This run uses the IHP SG13G2 PDK with a modified .lib file. The gates' delay, capacitance and power values were changed, so the results differ from those of the original IHP SG13G2. The other PDK files (.lef, .gds, wire RC) are unchanged.

## src/rtl/ucode_sequencer.sv

```systemverilog
// Multiply microcode sequencer: walks the microcode ROM for one multiply
// instruction, runs the hardware loop counter, substitutes the real rd/rs
// into register hole fields and hands expanded micro-ops to decode.
module ucode_sequencer #(
    parameter int UPC_W       = 5,
    parameter int ENTRY_MUL   = 0,
    parameter int ENTRY_MULI  = 8,
    parameter int ENTRY_SMUL  = 16,
    parameter int ENTRY_SMULI = 24,
    parameter int MAX_STEPS   = 255
) (
    input  logic             clk,
    input  logic             rst,
    input  logic             start,
    input  logic [6:0]       opcode,
    input  logic [3:0]       rd,
    input  logic [3:0]       rs,
    input  logic [15:0]      imm,
    input  logic             stall,
    input  logic             flush,
    output logic [UPC_W-1:0] rom_addr,
    input  logic [31:0]      rom_data,
    output logic [31:0]      uinst,
    output logic             uinst_valid,
    output logic             busy,
    output logic             done,
    output logic             err
);

    localparam logic [6:0] OP_MUL   = 7'b0010000;
    localparam logic [6:0] OP_MULI  = 7'b0011000;
    localparam logic [6:0] OP_SMUL  = 7'b0110000;
    localparam logic [6:0] OP_SMULI = 7'b0111000;

    localparam logic [UPC_W-1:0] ENTRY_MUL_A   = UPC_W'(ENTRY_MUL);
    localparam logic [UPC_W-1:0] ENTRY_MULI_A  = UPC_W'(ENTRY_MULI);
    localparam logic [UPC_W-1:0] ENTRY_SMUL_A  = UPC_W'(ENTRY_SMUL);
    localparam logic [UPC_W-1:0] ENTRY_SMULI_A = UPC_W'(ENTRY_SMULI);
    localparam logic [7:0]       STEP_LIMIT    = 8'(MAX_STEPS);

    localparam logic [3:0]  END_TAG  = 4'b1101;
    localparam logic [10:0] LOOP_TAG = 11'b11000010000;
    localparam logic [3:0]  REG_HOLE = 4'hF;

    typedef enum logic [0:0] {
        S_IDLE = 1'b0,
        S_RUN  = 1'b1
    } state_t;

    state_t           state, state_nx;
    logic [UPC_W-1:0] upc, upc_nx;
    logic [15:0]      cnt, cnt_nx;
    logic [7:0]       steps, steps_nx;
    logic             done_nx;
    logic             err_nx;
    logic             latch_regs;
    logic [3:0]       rd_lat;
    logic [3:0]       rs_lat;

    logic             op_ok;
    logic [UPC_W-1:0] entry;
    logic             is_end;
    logic             is_loop;
    logic             wd_trip;
    logic [UPC_W-1:0] loop_off;

    // Classify the current ROM word and the watchdog condition.
    always_comb begin
        is_end   = (rom_data[31:28] == END_TAG);
        is_loop  = (rom_data[31:21] == LOOP_TAG);
        wd_trip  = (steps == STEP_LIMIT) && !is_end;
        loop_off = rom_data[UPC_W-1:0];
    end

    // Map the multiply opcode to its ROM entry point; anything else is rejected.
    always_comb begin
        op_ok = 1'b1;
        entry = '0;
        case (opcode)
            OP_MUL:   entry = ENTRY_MUL_A;
            OP_MULI:  entry = ENTRY_MULI_A;
            OP_SMUL:  entry = ENTRY_SMUL_A;
            OP_SMULI: entry = ENTRY_SMULI_A;
            default:  op_ok = 1'b0;
        endcase
    end

    // Next-state and issue logic; flush overrides everything but reset.
    always_comb begin
        state_nx    = state;
        upc_nx      = upc;
        cnt_nx      = cnt;
        steps_nx    = steps;
        done_nx     = 1'b0;
        err_nx      = err;
        latch_regs  = 1'b0;
        uinst_valid = 1'b0;

        if (flush) begin
            state_nx = S_IDLE;
        end else begin
            case (state)
                S_IDLE: begin
                    if (start && op_ok) begin
                        upc_nx     = entry;
                        cnt_nx     = imm;
                        steps_nx   = '0;
                        err_nx     = 1'b0;
                        latch_regs = 1'b1;
                        state_nx   = S_RUN;
                    end
                end
                S_RUN: begin
                    if (!stall) begin
                        steps_nx = steps + 8'd1;
                        if (is_end) begin
                            // END wins over the watchdog: a sequence finishing on
                            // its last permitted step is a clean finish.
                            state_nx = S_IDLE;
                            done_nx  = 1'b1;
                        end else if (wd_trip) begin
                            state_nx = S_IDLE;
                            err_nx   = 1'b1;
                            done_nx  = 1'b1;
                        end else if (is_loop) begin
                            // Counts of 0 and 1 both fall through after one body pass.
                            if (cnt > 16'd1) begin
                                cnt_nx = cnt - 16'd1;
                                upc_nx = upc - loop_off;
                            end else begin
                                cnt_nx = '0;
                                upc_nx = upc + 1'b1;
                            end
                        end else begin
                            uinst_valid = 1'b1;
                            upc_nx      = upc + 1'b1;
                        end
                    end
                end
                default: state_nx = S_IDLE;
            endcase
        end
    end

    // Register-hole substitution; outside RUN the ROM word passes straight through.
    always_comb begin
        uinst = rom_data;
        if (state == S_RUN) begin
            if (rom_data[24:21] == REG_HOLE) uinst[24:21] = rd_lat;
            if (rom_data[20:17] == REG_HOLE) uinst[20:17] = rs_lat;
        end
    end

    // Sequencer control registers.
    always_ff @(posedge clk) begin
        if (rst) begin
            state <= S_IDLE;
            upc   <= '0;
            cnt   <= '0;
            steps <= '0;
            done  <= 1'b0;
            err   <= 1'b0;
        end else begin
            state <= state_nx;
            upc   <= upc_nx;
            cnt   <= cnt_nx;
            steps <= steps_nx;
            done  <= done_nx;
            err   <= err_nx;
        end
    end

    // Register operands captured with an accepted start.
    always_ff @(posedge clk) begin
        if (latch_regs) begin
            rd_lat <= rd;
            rs_lat <= rs;
        end
    end

    assign rom_addr = upc;
    assign busy     = (state == S_RUN);

endmodule

```

## config.mk

```make
export PLATFORM = ihp-sg13g2
export DESIGN_NAME = ucode_sequencer
export DESIGN_NICKNAME = d
export VERILOG_FILES = /design/src/rtl/ucode_sequencer.sv
export SDC_FILE = /design/constraint.sdc
export NUM_CORES = 1
export LEC_CHECK = 0
export BUFFER_PORTS_ARGS = -buffer_cell sg13g2_buf_2
export CELL_PAD_IN_SITES_DETAIL_PLACEMENT = 1
export CELL_PAD_IN_SITES_GLOBAL_PLACEMENT = 1
export CORE_ASPECT_RATIO = 0.5
export CORE_MARGIN = 35
export CORE_UTILIZATION = 35
export CTS_BUF_LIST = sg13g2_buf_4 sg13g2_buf_8 sg13g2_buf_16
export DETAILED_ROUTE_END_ITERATION = 12
export LIB_FILES = /design/modified/sg13g2_stdcell_typ_1p20V_25C.lib
export PLACE_DENSITY_LB_ADDON = 0.1
export SLEW_MARGIN = 20
export SYNTH_ARGS = -nofsm -noshare
export SYNTH_HDL_FRONTEND = slang
export SYNTH_SLANG_ARGS = --single-unit
```

## constraint.sdc

```tcl
create_clock -name clk -period 1.5 [get_ports clk]
set_input_delay 0 -clock clk [delete_from_list [all_inputs] [get_ports clk]]
set_output_delay 0 -clock clk [all_outputs]
set_load 0.05 [all_outputs]
```

## ihp-sg13g2_excerpts/config.mk

```make
# Some lines of ihp-sg13g2/config.mk
# The design's config.mk overrides what is set with ?=.
export DONT_USE_CELLS += \
sg13g2_lgcp_1 \
sg13g2_sighold \
sg13g2_slgcp_1 \
sg13g2_dfrbp_2
export MIN_ROUTING_LAYER    ?= Metal2
export MAX_ROUTING_LAYER    ?= Metal5
```

## ihp-sg13g2_excerpts/tech.lef

```lef
# Some lines of ihp-sg13g2/lef/sg13g2_tech.lef
LAYER Metal1
  TYPE ROUTING ;
  DIRECTION HORIZONTAL ;
  PITCH 0.42 ;
  WIDTH 0.16 ;
END Metal1
LAYER Metal2
  TYPE ROUTING ;
  DIRECTION VERTICAL ;
  PITCH 0.48 ;
  WIDTH 0.20 ;
END Metal2
LAYER Metal3
  TYPE ROUTING ;
  DIRECTION HORIZONTAL ;
  PITCH 0.42 ;
  WIDTH 0.20 ;
END Metal3
LAYER Metal4
  TYPE ROUTING ;
  DIRECTION VERTICAL ;
  PITCH 0.48 ;
  WIDTH 0.20 ;
END Metal4
LAYER Metal5
  TYPE ROUTING ;
  DIRECTION HORIZONTAL ;
  PITCH 0.42 ;
  WIDTH 0.20 ;
END Metal5
# Some lines of ihp-sg13g2/lef/sg13g2_stdcell.lef
SITE CoreSite
  CLASS CORE ;
  SIZE 0.48 BY 3.78 ;
END CoreSite
```

## ihp-sg13g2_excerpts/setRC.tcl

```tcl
# Some lines of ihp-sg13g2/setRC.tcl
# kohm/um and pF/um, for estimates until the routed wires are extracted.
set_layer_rc -layer Metal2 -resistance 2.53519E-03 -capacitance 1.69121E-04
set_layer_rc -layer Metal3 -resistance 1.54329E-03 -capacitance 1.82832E-04
set_layer_rc -layer Metal4 -resistance 6.31424E-04 -capacitance 1.66454E-04
set_layer_rc -layer Metal5 -resistance 6.84051E-04 -capacitance 8.57431E-05
set_wire_rc -signal -resistance 2.07259E-03 -capacitance 1.73072E-04
set_wire_rc -clock -resistance 2.48603E-03 -capacitance 1.44812E-04
```

## ihp-sg13g2_excerpts/modified/cells.lib

```liberty
/* modified .lib: these are not the original PDK's values */
/* Excerpt of the modified library that the flow read. Cells: for some kinds of gate, the type with
   the most instances after synthesis of the first run. It also covers part of the worst setup path
   after layout of the first run. Some of that path's arcs have their delay table, with only the
   index points near the path's slews and loads. Of an arc's conditions, only those that set its
   delay on the path are kept. The other tables are samples, cut to their first index points.
   Everything else is left out. */
/* /design/modified/sg13g2_stdcell_typ_1p20V_25C.lib (modified) */
library (sg13g2_stdcell_typ_1p20V_25C) {
  delay_model : table_lookup;
  capacitive_load_unit (1,pf);
  leakage_power_unit : "1pW";
  time_unit : "1ns";
  voltage_unit : "1V";
  nom_voltage : 1.2;
  power_lut_template (POWER_7x7ds1) {
    variable_1 : input_transition_time;
    variable_2 : total_output_net_capacitance;
  }
  lu_table_template (TIMING_DELAY_7x7ds1) {
    variable_1 : input_net_transition;
    variable_2 : total_output_net_capacitance;
  }
  power_lut_template (passive_POWER_7x1ds1) {
    variable_1 : input_transition_time;
  }
  cell (sg13g2_a21oi_1) {
    area : 9.072;
    cell_leakage_power : 148.82;
    pin (Y) {
      direction : "output";
      function : "!((A1*A2)+B1)";
      max_capacitance : 0.3;
      internal_power () {
        related_pin : "B1";
        rise_power (POWER_7x7ds1) {
          index_1 ("0.0186, 0.0966, 0.174");
          index_2 ("0.001, 0.0234, 0.039");
          values ( \
            "0.00165358, 0.00198351, 0.00195307", \
            "0.00160976, 0.00180001, 0.00183542", \
            "0.00172331, 0.00174356, 0.00178744" \
          );
        }
      }
    }
    pin (A1) {
      direction : "input";
      capacitance : 0.00352629;
      rise_capacitance : 0.00349353;
      fall_capacitance : 0.00355905;
    }
    pin (A2) {
      direction : "input";
      capacitance : 0.0035679;
      rise_capacitance : 0.00362211;
      fall_capacitance : 0.0035137;
    }
    pin (B1) {
      direction : "input";
      capacitance : 0.0033676;
      rise_capacitance : 0.0034501;
      fall_capacitance : 0.00328511;
    }
  }
  cell (sg13g2_a21oi_2) {
    area : 14.5152;
    pin (Y) {
      direction : "output";
      function : "!((A1*A2)+B1)";
      max_capacitance : 0.6;
      timing () {
        related_pin : "B1";
        timing_sense : negative_unate;
        timing_type : combinational;
        when : "(A1 * !A2)";
        cell_fall (TIMING_DELAY_7x7ds1) {
          index_1 ("0.0186, 0.0966, 0.174");
          index_2 ("0.001, 0.0468, 0.078");
          values ( \
            "0.0170345, 0.0628233, 0.0922412", \
            "0.033543, 0.10199, 0.133975", \
            "0.0423248, 0.131225, 0.168833" \
          );
        }
      }
    }
    pin (A1) {
      direction : "input";
      capacitance : 0.00680126;
      rise_capacitance : 0.00673699;
      fall_capacitance : 0.00686551;
    }
    pin (A2) {
      direction : "input";
      capacitance : 0.00711393;
      rise_capacitance : 0.00722049;
      fall_capacitance : 0.00700736;
    }
    pin (B1) {
      direction : "input";
      capacitance : 0.00659893;
      rise_capacitance : 0.00676453;
      fall_capacitance : 0.00643332;
    }
  }
  cell (sg13g2_and2_1) {
    area : 9.072;
    cell_leakage_power : 229.809;
    pin (X) {
      direction : "output";
      function : "(A*B)";
      max_capacitance : 0.3;
    }
    pin (A) {
      direction : "input";
      capacitance : 0.00343246;
      rise_capacitance : 0.0034349;
      fall_capacitance : 0.00343;
    }
    pin (B) {
      direction : "input";
      capacitance : 0.00342376;
      rise_capacitance : 0.00349583;
      fall_capacitance : 0.0033517;
    }
  }
  cell (sg13g2_and4_2) {
    area : 16.3296;
    pin (X) {
      direction : "output";
      function : "(A*B*C*D)";
      max_capacitance : 0.6;
      timing () {
        related_pin : "B";
        timing_sense : positive_unate;
        timing_type : combinational;
        cell_rise (TIMING_DELAY_7x7ds1) {
          index_1 ("0.0186, 0.0966, 0.174");
          index_2 ("0.001, 0.0468, 0.078");
          values ( \
            "0.213512, 0.349843, 0.414644", \
            "0.255882, 0.392124, 0.457533", \
            "0.291888, 0.429673, 0.495219" \
          );
        }
      }
    }
    pin (A) {
      direction : "input";
      capacitance : 0.00320445;
      rise_capacitance : 0.00319268;
      fall_capacitance : 0.00321624;
    }
    pin (B) {
      direction : "input";
      capacitance : 0.00336498;
      rise_capacitance : 0.00341782;
      fall_capacitance : 0.00331216;
    }
    pin (C) {
      direction : "input";
      capacitance : 0.00336203;
      rise_capacitance : 0.00342737;
      fall_capacitance : 0.00329669;
    }
    pin (D) {
      direction : "input";
      capacitance : 0.00337109;
      rise_capacitance : 0.00344913;
      fall_capacitance : 0.00329304;
    }
  }
  cell (sg13g2_buf_1) {
    area : 7.2576;
    cell_leakage_power : 182.023;
    pin (X) {
      direction : "output";
      function : "A";
      max_capacitance : 0.3;
      internal_power () {
        related_pin : "A";
        rise_power (POWER_7x7ds1) {
          index_1 ("0.0186, 0.0966, 0.174");
          index_2 ("0.001, 0.0234, 0.039");
          values ( \
            "0.00657158, 0.00704308, 0.00703097", \
            "0.00625951, 0.00664598, 0.0067343", \
            "0.0063032, 0.00658671, 0.00659662" \
          );
        }
      }
    }
    pin (A) {
      direction : "input";
      capacitance : 0.00224076;
      rise_capacitance : 0.0022698;
      fall_capacitance : 0.00221171;
    }
  }
  cell (sg13g2_buf_8) {
    area : 23.5872;
    pin (X) {
      direction : "output";
      function : "A";
      max_capacitance : 2.4;
      timing () {
        related_pin : "A";
        timing_sense : positive_unate;
        timing_type : combinational;
        cell_rise (TIMING_DELAY_7x7ds1) {
          index_1 ("0.0186, 0.0966, 0.174");
          index_2 ("0.001, 0.1872, 0.312");
          values ( \
            "0.0648097, 0.149305, 0.20019", \
            "0.108667, 0.194526, 0.245239", \
            "0.1372, 0.225337, 0.275941" \
          );
        }
      }
    }
    pin (A) {
      direction : "input";
      capacitance : 0.00848012;
      rise_capacitance : 0.00862176;
      fall_capacitance : 0.00833849;
    }
  }
  cell (sg13g2_dfrbpq_1) {
    area : 48.9888;
    cell_leakage_power : 862.772;
    pin (Q) {
      direction : "output";
      function : "IQ";
      max_capacitance : 0.3;
    }
    pin (CLK) {
      direction : "input";
      capacitance : 0.00351749;
      rise_capacitance : 0.00377107;
      fall_capacitance : 0.00322165;
      internal_power () {
        rise_power (passive_POWER_7x1ds1) {
          index_1 ("0.0186, 0.0966");
          values ( \
            "0.0107154, 0.0103407" \
          );
        }
      }
    }
    pin (D) {
      direction : "input";
      capacitance : 0.00180292;
      rise_capacitance : 0.0017901;
      fall_capacitance : 0.00181574;
    }
    pin (RESET_B) {
      direction : "input";
      capacitance : 0.00646006;
      rise_capacitance : 0.00647267;
      fall_capacitance : 0.00644954;
    }
    ff (IQ,IQN) {
      clear : "RESET_B'";
      clocked_on : "CLK";
      next_state : "D";
    }
  }
  cell (sg13g2_dfrbpq_2) {
    area : 50.8032;
    pin (Q) {
      direction : "output";
      function : "IQ";
      max_capacitance : 0.6;
      timing () {
        related_pin : "CLK";
        timing_sense : non_unate;
        timing_type : rising_edge;
        cell_rise (TIMING_DELAY_7x7ds1) {
          index_1 ("0.0186, 0.0966, 0.174");
          index_2 ("0.001, 0.0468");
          values ( \
            "0.222747, 0.318196", \
            "0.272687, 0.368124", \
            "0.306851, 0.402266" \
          );
        }
      }
    }
    pin (CLK) {
      direction : "input";
      capacitance : 0.00352941;
      rise_capacitance : 0.00378342;
      fall_capacitance : 0.00323305;
    }
    pin (D) {
      direction : "input";
      capacitance : 0.00180757;
      rise_capacitance : 0.00179493;
      fall_capacitance : 0.00182021;
    }
    pin (RESET_B) {
      direction : "input";
      capacitance : 0.00651601;
      rise_capacitance : 0.00652917;
      fall_capacitance : 0.00650505;
    }
    ff (IQ,IQN) {
      clear : "RESET_B'";
      clocked_on : "CLK";
      next_state : "D";
    }
  }
  cell (sg13g2_inv_1) {
    area : 5.4432;
    cell_leakage_power : 98.285;
    pin (Y) {
      direction : "output";
      function : "!(A)";
      max_capacitance : 0.3;
      timing () {
        related_pin : "A";
        timing_sense : negative_unate;
        timing_type : combinational;
        cell_rise (TIMING_DELAY_7x7ds1) {
          index_1 ("0.0186, 0.0966, 0.174");
          index_2 ("0.001, 0.0234");
          values ( \
            "0.0302301, 0.124798", \
            "0.0585551, 0.187247", \
            "0.0727052, 0.236714" \
          );
        }
      }
    }
    pin (A) {
      direction : "input";
      capacitance : 0.00309685;
      rise_capacitance : 0.00315274;
      fall_capacitance : 0.00304097;
    }
  }
  cell (sg13g2_mux2_1) {
    area : 18.144;
    cell_leakage_power : 635.555;
    pin (X) {
      direction : "output";
      function : "(!S*A0)+(S*A1)";
      max_capacitance : 0.3;
      timing () {
        related_pin : "A0";
        timing_sense : positive_unate;
        timing_type : combinational;
        cell_rise (TIMING_DELAY_7x7ds1) {
          index_1 ("0.0186, 0.0966, 0.174");
          index_2 ("0.001, 0.0234, 0.039");
          values ( \
            "0.0723191, 0.136964, 0.177597", \
            "0.104828, 0.169777, 0.210499", \
            "0.12695, 0.192716, 0.233569" \
          );
        }
      }
    }
    pin (A0) {
      direction : "input";
      capacitance : 0.00375374;
      rise_capacitance : 0.00381106;
      fall_capacitance : 0.00369641;
    }
    pin (A1) {
      direction : "input";
      capacitance : 0.00389422;
      rise_capacitance : 0.00395132;
      fall_capacitance : 0.00383713;
    }
    pin (S) {
      direction : "input";
      capacitance : 0.00681792;
      rise_capacitance : 0.0068804;
      fall_capacitance : 0.00675544;
    }
  }
  cell (sg13g2_nand2_1) {
    area : 7.2576;
    cell_leakage_power : 133.243;
    pin (Y) {
      direction : "output";
      function : "!(A*B)";
      max_capacitance : 0.3;
      timing () {
        related_pin : "A";
        timing_sense : negative_unate;
        timing_type : combinational;
        cell_rise (TIMING_DELAY_7x7ds1) {
          index_1 ("0.0186, 0.0966");
          index_2 ("0.001, 0.0234");
          values ( \
            "0.0268072, 0.102495", \
            "0.0515726, 0.152825" \
          );
        }
      }
    }
    pin (A) {
      direction : "input";
      capacitance : 0.00300137;
      rise_capacitance : 0.00304475;
      fall_capacitance : 0.00295799;
    }
    pin (B) {
      direction : "input";
      capacitance : 0.00309724;
      rise_capacitance : 0.00321987;
      fall_capacitance : 0.00297461;
    }
  }
  cell (sg13g2_nor2_1) {
    area : 7.2576;
    cell_leakage_power : 208.967;
    pin (Y) {
      direction : "output";
      function : "!(A+B)";
      max_capacitance : 0.3;
    }
    pin (A) {
      direction : "input";
      capacitance : 0.00419614;
      rise_capacitance : 0.00415681;
      fall_capacitance : 0.00423547;
    }
    pin (B) {
      direction : "input";
      capacitance : 0.0040283;
      rise_capacitance : 0.00413002;
      fall_capacitance : 0.00392657;
    }
  }
  cell (sg13g2_nor4_2) {
    area : 21.7728;
    pin (Y) {
      direction : "output";
      function : "!(A+B+C+D)";
      max_capacitance : 0.6;
      timing () {
        related_pin : "D";
        timing_sense : negative_unate;
        timing_type : combinational;
        cell_fall (TIMING_DELAY_7x7ds1) {
          index_1 ("0.0186, 0.0966");
          index_2 ("0.001, 0.0468, 0.078");
          values ( \
            "0.0209871, 0.0677676, 0.098458", \
            "0.0420801, 0.109425, 0.14258" \
          );
        }
      }
    }
    pin (A) {
      direction : "input";
      capacitance : 0.00794725;
      rise_capacitance : 0.00785544;
      fall_capacitance : 0.00803905;
    }
    pin (B) {
      direction : "input";
      capacitance : 0.00788968;
      rise_capacitance : 0.00786574;
      fall_capacitance : 0.00791361;
    }
    pin (C) {
      direction : "input";
      capacitance : 0.00782744;
      rise_capacitance : 0.00786621;
      fall_capacitance : 0.00778868;
    }
    pin (D) {
      direction : "input";
      capacitance : 0.00763688;
      rise_capacitance : 0.00789178;
      fall_capacitance : 0.00738198;
    }
  }
  cell (sg13g2_o21ai_1) {
    area : 9.072;
    cell_leakage_power : 153.234;
    pin (Y) {
      direction : "output";
      function : "!((A1+A2)*B1)";
      max_capacitance : 0.3;
      timing () {
        related_pin : "A1";
        timing_sense : negative_unate;
        timing_type : combinational;
        cell_rise (TIMING_DELAY_7x7ds1) {
          index_1 ("0.0186, 0.0966");
          index_2 ("0.001, 0.0234");
          values ( \
            "0.090236, 0.301896", \
            "0.12872, 0.345643" \
          );
        }
      }
    }
    pin (A1) {
      direction : "input";
      capacitance : 0.00374242;
      rise_capacitance : 0.00384524;
      fall_capacitance : 0.0036396;
    }
    pin (A2) {
      direction : "input";
      capacitance : 0.00370807;
      rise_capacitance : 0.00391557;
      fall_capacitance : 0.00350056;
    }
    pin (B1) {
      direction : "input";
      capacitance : 0.00356269;
      rise_capacitance : 0.00366258;
      fall_capacitance : 0.0034628;
    }
  }
  cell (sg13g2_or2_1) {
    area : 9.072;
    cell_leakage_power : 248.173;
    pin (X) {
      direction : "output";
      function : "(A+B)";
      max_capacitance : 0.3;
      timing () {
        related_pin : "A";
        timing_sense : positive_unate;
        timing_type : combinational;
        cell_rise (TIMING_DELAY_7x7ds1) {
          index_1 ("0.0186, 0.0966");
          index_2 ("0.001, 0.0234");
          values ( \
            "0.071022, 0.15415", \
            "0.117848, 0.201635" \
          );
        }
      }
    }
    pin (A) {
      direction : "input";
      capacitance : 0.00271563;
      rise_capacitance : 0.00270523;
      fall_capacitance : 0.00272601;
    }
    pin (B) {
      direction : "input";
      capacitance : 0.00252683;
      rise_capacitance : 0.00258386;
      fall_capacitance : 0.0024698;
    }
  }
  cell (sg13g2_tiehi) {
    area : 7.2576;
    cell_leakage_power : 101.035;
    pin (L_HI) {
      direction : "output";
      function : "1";
    }
  }
  cell (sg13g2_xor2_1) {
    area : 14.5152;
    cell_leakage_power : 292.011;
    pin (X) {
      direction : "output";
      function : "(A^B)";
      max_capacitance : 0.3;
      timing () {
        related_pin : "A";
        timing_sense : non_unate;
        timing_type : combinational;
        cell_rise (TIMING_DELAY_7x7ds1) {
          index_1 ("0.0186, 0.0966");
          index_2 ("0.001, 0.0234");
          values ( \
            "0.0769313, 0.249774", \
            "0.114415, 0.293135" \
          );
        }
      }
    }
    pin (A) {
      direction : "input";
      capacitance : 0.00654961;
      rise_capacitance : 0.00662756;
      fall_capacitance : 0.00647164;
    }
    pin (B) {
      direction : "input";
      capacitance : 0.0058546;
      rise_capacitance : 0.00594712;
      fall_capacitance : 0.00576207;
    }
  }
}
```

Results with the modified .lib:
* The excerpt's cells in the synthesized netlist of the first run
** Instances and area
- dfrbpq_1 :: number 40, area of all instances 1959.6 um2
- buf_1 :: number 32, area of all instances 232.2 um2
- nand2_1 :: number 32, area of all instances 232.2 um2
- a21oi_1 :: number 29, area of all instances 263.1 um2
- nor2_1 :: number 27, area of all instances 196.0 um2
- o21ai_1 :: number 23, area of all instances 208.7 um2
- inv_1 :: number 13, area of all instances 70.8 um2
- mux2_1 :: number 11, area of all instances 199.6 um2
- and2_1 :: number 9, area of all instances 81.6 um2
- xor2_1 :: number 8, area of all instances 116.1 um2
- nor4_2 :: number 6, area of all instances 130.6 um2
- or2_1 :: number 6, area of all instances 54.4 um2
- buf_8 :: number 2, area of all instances 47.2 um2
- a21oi_2 :: number 2, area of all instances 29.0 um2
- and4_2 :: number 1, area of all instances 16.3 um2
- tiehi :: number 1, area of all instances 7.3 um2
- other types (23) :: number 119, area of all instances 1297.1 um2
- total :: number 361, area of all instances 5141.8 um2

* Slew, load and delay along the final worst setup path of the first run
With extracted wires. A load is pins plus wire; the timer also models wire resistance, so a delay can differ from the table's value at that load.
** Start of the path
- Path type :: flip-flop to flip-flop
- Clock arrival at the launching flip-flop :: 0.2110 ns
** Arcs
- dfrbpq_2 :: arc CLK to Q, edges rise to rise, wire delay to the input 0.0000 ns, input transition 0.0323 ns, fanout 2, load 0.0093 pF, cell delay 0.2487 ns, arrival at the output 0.4598 ns
- and3_2 :: arc C to X, edges rise to rise, wire delay to the input 0.0001 ns, input transition 0.0445 ns, fanout 2, load 0.0080 pF, cell delay 0.2035 ns, arrival at the output 0.6634 ns
- and4_2 :: arc B to X, edges rise to rise, wire delay to the input 0.0001 ns, input transition 0.0586 ns, fanout 3, load 0.0171 pF, cell delay 0.2831 ns, arrival at the output 0.9466 ns
- nor4_2 :: arc D to Y, edges rise to fall, wire delay to the input 0.0002 ns, input transition 0.0930 ns, fanout 2, load 0.0103 pF, cell delay 0.0546 ns, arrival at the output 1.0014 ns
- o21ai_1 :: arc A1 to Y, edges fall to rise, wire delay to the input 0.0002 ns, input transition 0.0446 ns, fanout 1, load 0.0064 pF, cell delay 0.1544 ns, arrival at the output 1.1560 ns
- buf_2 :: arc A to X, edges rise to rise, wire delay to the input 0.0001 ns, input transition 0.1335 ns, fanout 4, load 0.0324 pF, cell delay 0.1785 ns, arrival at the output 1.3346 ns
- buf_8 :: arc A to X, edges rise to rise, wire delay to the input 0.0008 ns, input transition 0.0896 ns, fanout 8, load 0.0580 pF, cell delay 0.1306 ns, arrival at the output 1.4661 ns
- a21oi_2 :: arc B1 to Y, edges rise to fall, wire delay to the input 0.0004 ns, input transition 0.0499 ns, fanout 1, load 0.0102 pF, cell delay 0.0347 ns, arrival at the output 1.5012 ns
- a21o_1 :: arc B1 to X, edges fall to fall, wire delay to the input 0.0002 ns, input transition 0.0474 ns, fanout 1, load 0.0052 pF, cell delay 0.0972 ns, arrival at the output 1.5986 ns
** At the end point
- Arrival :: 1.5986 ns
- Data required time :: 1.5673 ns
- Path slack :: -0.0313 ns

Results with the modified .lib:
==> results of run 1 <==
[flip-flops by register name, summed over array words and instances, names as in the netlist]
name      flops
err           1
steps         8
busy          1
rs_lat        4
done          1
cnt          16
rd_lat        4
rom_addr      5
[report_power, final]
group | internal, uW | total, uW | switching, uW
sequential | 1440 | 1450 | 11.7
clock | 518 | 861 | 343
combinational | 125 | 290 | 165
[final cells by class]
class	count	share of cell area, %
Multi-Input combinational cell	268	40.39
Tie cell	40	4.148
Sequential cell	40	28.10
Clock inverter	5	0.3889
Timing Repair Buffer	172	22.82
Inverter	14	1.115
Clock buffer	9	3.033
[final timing paths]
kind | slack, ns | to
hold reg to reg | 0.36 | err
setup / recovery | -0.03 | cnt[11]
hold / removal | 0.00004 | uinst[5]
setup reg to reg | -0.03 | cnt[11]
[per-stage QoR]
step / worst slack [ns] / util [%] / power [uW] / instance area (um^2) / hold slack, ns
after CTS: -0.05666 / 51.17 / 2612 / 6960 / 0.0002079
final: -0.03129 / 51.45 / 2600 / 6998 / 0.00004091
after detailed placement: -0.1124 / 47.46 / 1734 / 6456 / 0.0002079
after global routing: -0.1221 / 51.45 / 2679 / 6998 / 0.0005195
after global placement: -0.06032 / 47.46 / 1725 / 6456 / 0.0002079
after floorplan: -0.1152 / - / 1645 / 5456 / 0.1255
[repair_timing]
action | 4_1_cts | 5_1_grt
pin swaps | 11 | 6
gates resized for setup | 13 | 7
hold buffers | 9 | 0
setup endpoints to repair | 19 | 36
hold endpoints to repair | 9 | 0
setup buffers | 6 | 3
gates cloned | 0 | 0
[cell usage in the layout, fill, tap and decap left out, types with 9 or more instances in the layout]
cell type | synthesis | final
inv_1 | 13 | 18
and2_1 | 9 | 9
mux2_1 | 11 | 11
buf_2 | 2 | 94
nor3_1 | 11 | 11
buf_1 | 32 | 62
nand2_1 | 32 | 31
nor2_1 | 27 | 25
dlygate4sd3_1 | 0 | 9
tiehi | 1 | 40
a21o_1 | 15 | 14
nor2b_1 | 17 | 17
dfrbpq_1 | 40 | 36
buf_8 | 2 | 14
nand3_1 | 15 | 15
o21ai_1 | 23 | 23
a21oi_1 | 29 | 23
nand4_1 | 11 | 11
[kinds of logic after synthesis]
group	after synthesis
compound gates	79
xor+xnor	12
buf+inv	52
flops	40
mux	11
other cells	1
simple gates	166
[metal layers]
metal	global-route usage (%)	share of wire (%)	up-vias
Metal1	-	-	1599
Metal5	0	0	-
Metal4	0.03457	0.93	0
Metal3	7.810	38	52
Metal2	14.46	61	1369
[worst register-to-register path, stage by stage, from the launching register on]
cell	delay (ns)
dfrbpq_2	0.25
and3_2	0.20
and4_2	0.28
nor4_2	0.05
o21ai_1	0.15
buf_2	0.18
buf_8	0.13
a21oi_2	0.04
a21o_1	0.10
==> impl_results.md, run 1 <==
- Crit path depth: 8
- Largest net degree at the start of global routing: 9
- Number of port buffers: 84
- Metal4 WL: 144 um
- Kind of critical path: reg -> reg
- Top cells by area, synth: dfrbpq_1 (38%), a21oi_1 (5.1%), buf_1 (4.5%)
- Post-synth cell types: 39
- Critical path origin: steps[3]
- CTS buffer count: 9
- Antenna-violating nets left: 0
- Unrepaired setup endpoints after global routing: yes
- CP max-delay cell: and4_2
- Hold Crit Start: rom_data[5]
- Final WL: 15.44 mm
- Fmax: 653.0 MHz
- First-pass GRT wire length: 22.95 mm
- Startpoint Class: flip-flop
- Synthesized area: 0.005142 mm^2
- Antenna cells: 0
- Width of the chip: 241.4 um
- CP Buf/Inv Count: 2
- 1st-pass router iterations: 4
- Cells after synthesis: 361
- Top-area cell type share of the netlist area: 38.11%
- Wire per inst: 28.17 um
- Failing checks: setup timing
- Worst path max stage delay: 0.28 ns
- Final period util: 102.1%
- Reg area: 0.001967 mm^2
- Largest family of logic cells by synthesized area: simple AND/OR/NAND/NOR gates
- Clock transition at path regs: 0.04 ns
- Worst-case reg-to-reg path depth: 8
- Clock sink count: 40
- Top cells by count, synth: dfrbpq_1 (40), buf_1 (32), nand2_1 (32)
- Number of global-route vias before repair: 3241
- Most used standard cell by instance count after synthesis: dfrbpq_1
- Setup WS post-layout: -0.03129 ns
- GRT Total Usage: 5.391%
- Worst Max-Slew Pin Slew: 0.2677 ns
- Rel. slew slack: 89.33%
- Worst vdd ir: 7.862 mV
- Reg2Reg Launch Point: steps[3]
- # DRC: 0
- DRT iter0 DRCs: 127
- Fill cells: 1003
- Vias: 3020
- Layout cell share with drive strength beyond 1: 25.73%
- Core Box Area: 0.01360 mm^2
- CP endpoint kind: flip-flop
- Rows: 21
- CP top delay family: simple AND/OR/NAND/NOR gates
- Initial Util: 37.80%
- Io pins: 109
- Synth Area per Inst: 14.24 um^2
- Area of the multi-input gates: 0.002827 mm^2
- Post-synthesis xor/xnor area fraction: 3.388%
- HP Class: in -> out
- Metal3 WL: 5.920 mm
- Final Skew: 0.004240 ns
- Net count, final: 613
- Max H-tree Level: 3
- Post-synthesis mux area share: 3.882%
- Warnings from Yosys: 1
- GPL Wtd Cong: 0.5153
- Clock Latency Late Sink: 0.22 ns
- Hold path depth: 0
- Final Hold Fails: 0
- Critical Path AT: 1.60 ns
- Area delta synth->final: 36.10%
- Cell count after placement: 516
- Max-fanout violation count: 0
- Grt total ovfl: 0
- Compound-Gate Fraction of Synth Area: 15.84%
- Leading area contributor after synthesis: dfrbpq_1
- TNS Setup: -0.2754 ns
- Taps Inserted: 0
- Detail-routed via count per cell: 5.511
- Fin cells: 548
- Initial antenna violation count: 0
- Die area: 0.03759 mm^2
- Simple-Gate Fraction of Synth Area: 30.77%
- DRT Metal2 WL: 9.374 mm
- Run status: finished, violations left
- FF+latch count, synth: 40
- Max cap viols: 0
- Final HPWL DP: 12.85 mm
- Final Max Tran Viols: 0
- Ys flop type: dfrbpq_1
- Clk Tree Root Cell: buf_8
- Power Dens Cells: 371.5 mW/mm^2
- Cells along the critical path: and3_2 > and4_2 > nor4_2 > o21ai_1 > buf_2 > buf_8 > a21oi_2 > a21o_1
- Die H: 155.7 um
- Post-synthesis sequential area ratio: 38.11%
- Leakage power: 0.6850 uW
- Max Fanout on Critical Path: 8
- Worst EP required: 1.57 ns
- Setup violations, final: 11
- Max clock buf depth: 2
- Post-layout minimum cycle time: 1.531 ns
- TritonCTS clock tree: built
Note: power is estimated with default switching activity, not from simulation.
==> run 2, diff against run 1 <==
==> constraint.sdc (replaced) <==
create_clock -name clk -period 1.4 [get_ports clk]
set_input_delay 0 -clock clk [delete_from_list [all_inputs] [get_ports clk]]
set_output_delay 0 -clock clk [all_outputs]
set_load 0.05 [all_outputs]
Results with the modified .lib:
==> run 2 against run 1 <==
  * The run still ends with setup timing unresolved
  * Worst setup slack lost 0.077 ns
  * Fmax increased by 1.5%
  * Critical path depth is the same
  * Clock skew up 0.00058 ns
  * Largest power group unchanged
==> impl_results.md, run 2 (synthesis gave the netlist of run 1 again) <==
- Power Dens Cells: 371.8 mW/mm^2
- Final Skew: 0.004816 ns
- Clk Tree Root Cell: buf_8
- Width of the chip: 241.4 um
- Largest net degree at the start of global routing: 9
- Taps Inserted: 0
- HP Class: in -> out
- Pre-CTS WS: -0.1276 ns
- Grt total ovfl: 0
- Kind of critical path: reg -> reg
- TNS Setup: -1.503 ns
- First-pass GRT wire length: 23.00 mm
- Largest Register: cnt
- Wire per inst: 28.08 um
- Clock Latency Late Sink: 0.21 ns
- Die area: 0.03759 mm^2
- Clock transition at path regs: 0.03 ns
- Fill cells: 995
- Clock sink count: 40
- Switching pwr: 548.1 uW
- Die H: 155.7 um
- Initial Util: 37.80%
- Final Max Tran Viols: 0
- Antenna cells: 0
- TritonCTS clock tree: built
- Cell count after placement: 539
- CP endpoint kind: flip-flop
- Worst Max-Slew Pin Slew: 0.2544 ns
- Max-fanout violation count: 0
- # DRC: 0
- Critical Path AT: 1.57 ns
- Worst vdd ir: 8.931 mV
- Failing checks: setup timing
- Run status: finished, violations left
- Antenna-violating nets left: 0
- Metal4 WL: 274 um
- Metal3 WL: 6.101 mm
- Setup WS post-layout: -0.1086 ns
- GRT Total Usage: 5.370%
- Startpoint Class: flip-flop
- Rel. slew slack: 89.85%
- Number of global-route vias before repair: 3387
- Core Box Area: 0.01360 mm^2
- CTS buffer count: 9
- PnR Total Power: 2788 uW
- Post-layout minimum cycle time: 1.509 ns
- Comb power frac: 11.8%
- Part of the power in registers: 55.8%
- Worst EP required: 1.46 ns
- Detail-routed via count per cell: 5.559
- Setup violations, final: 20
- DRT iter0 DRCs: 174
- Fin util: 55.12%
- Internal power: 2239 uW
- Unrepaired setup endpoints after global routing: yes
- Area delta synth->final: 45.80%
- Final Hold Fails: 0
- Number of port buffers: 84
- Max clock buf depth: 2
- Fmax: 662.8 MHz
- Layout cell share with drive strength beyond 1: 30.62%
- Final period util: 107.8%
- Vias: 3213
- 1st-pass router iterations: 4
- Initial antenna violation count: 0
- Max H-tree Level: 3
- Final WL: 16.23 mm
- Commonest non-fill, non-tap cells in the layout: buf_2 (91), buf_1 (83), tiehi (40)
- Commonest non-fill, non-tap cell in the layout: buf_2
- Max cap viols: 0
- Net count, final: 644
- Clock power share: 32.4%
- DRT Metal2 WL: 9.854 mm
- Final HPWL DP: 13.29 mm
- Max Fanout on Critical Path: 8
- Sw frac: 19.66%
- GPL Wtd Cong: 0.5134
- Rows: 21
- Max reg flops: 16
- Hold path depth: 0
- Fin cells: 578
- Worst-case reg-to-reg path depth: 8
- Leakage power: 0.6363 uW
- Io pins: 109
## run 2: final timing paths
kind / start / endpoint / slack, ns
max: steps[4] / cnt[7] / -0.11
min: rom_data[5] / uinst[5] / 0.00004
max reg2reg: steps[4] / cnt[7] / -0.11
min reg2reg: err / err / 0.37
## run 2: final cells by class
cell class | count | area, um^2 | area share [%]
Multi-Input combinational cell | 268 | 2923 | 38.99
Tie cell | 40 | 290.3 | 3.872
Sequential cell | 40 | 1983 | 26.45
Clock inverter | 4 | 21.77 | 0.2904
Clock buffer | 9 | 212.3 | 2.832
Inverter | 14 | 79.83 | 1.065
Timing Repair Buffer | 203 | 1987 | 26.50
## run 2: power groups by stage
| stage | registers [uW] | clock network, uW | logic [uW] |
|---|---|---|---|
| global placement | 1570 | 0 | 290 |
| finish | 1560 | 903 | 329 |
| floorplan | 1570 | 0 | 196 |
| global route | 1560 | 966 | 352 |
| detailed placement | 1570 | 0 | 298 |
| CTS | 1550 | 929 | 318 |
## run 2: worst max-delay path, stage by stage (launching register included)
cell and delay (ns):
dfrbpq_2 0.25, and3_2 0.20, and4_2 0.27, nor4_2 0.07
o21ai_1 0.14, buf_2 0.17, buf_8 0.13, a21oi_2 0.03
a21o_1 0.09
## run 2: per-layer routing
metal / up-vias / share of wire, % / track usage, %
Metal5: - / 0 / 0
Metal4: 0 / 1.7 / 0.04609
Metal3: 79 / 38 / 7.792
Metal2: 1468 / 61 / 14.38
Metal1: 1666 / - / -
## run 2: per-stage QoR
stage	cell area, um^2	hold slack [ns]
after CTS	7207	0.0002079
after floorplan	5478	0.1255
after detailed placement	6702	0.0002079
final	7497	0.00004091
after global routing	7497	0.0005195
after global placement	6702	0.0002079
## run 2: timing repair
item                                    in CTS  in global routing
endpoints found under the setup margin      39                 35
resized for setup                           26                 27
hold buffers                                 9                  0
hold endpoints to repair                     9                  0
pin swaps                                   13                 15
setup buffers                                2                 16
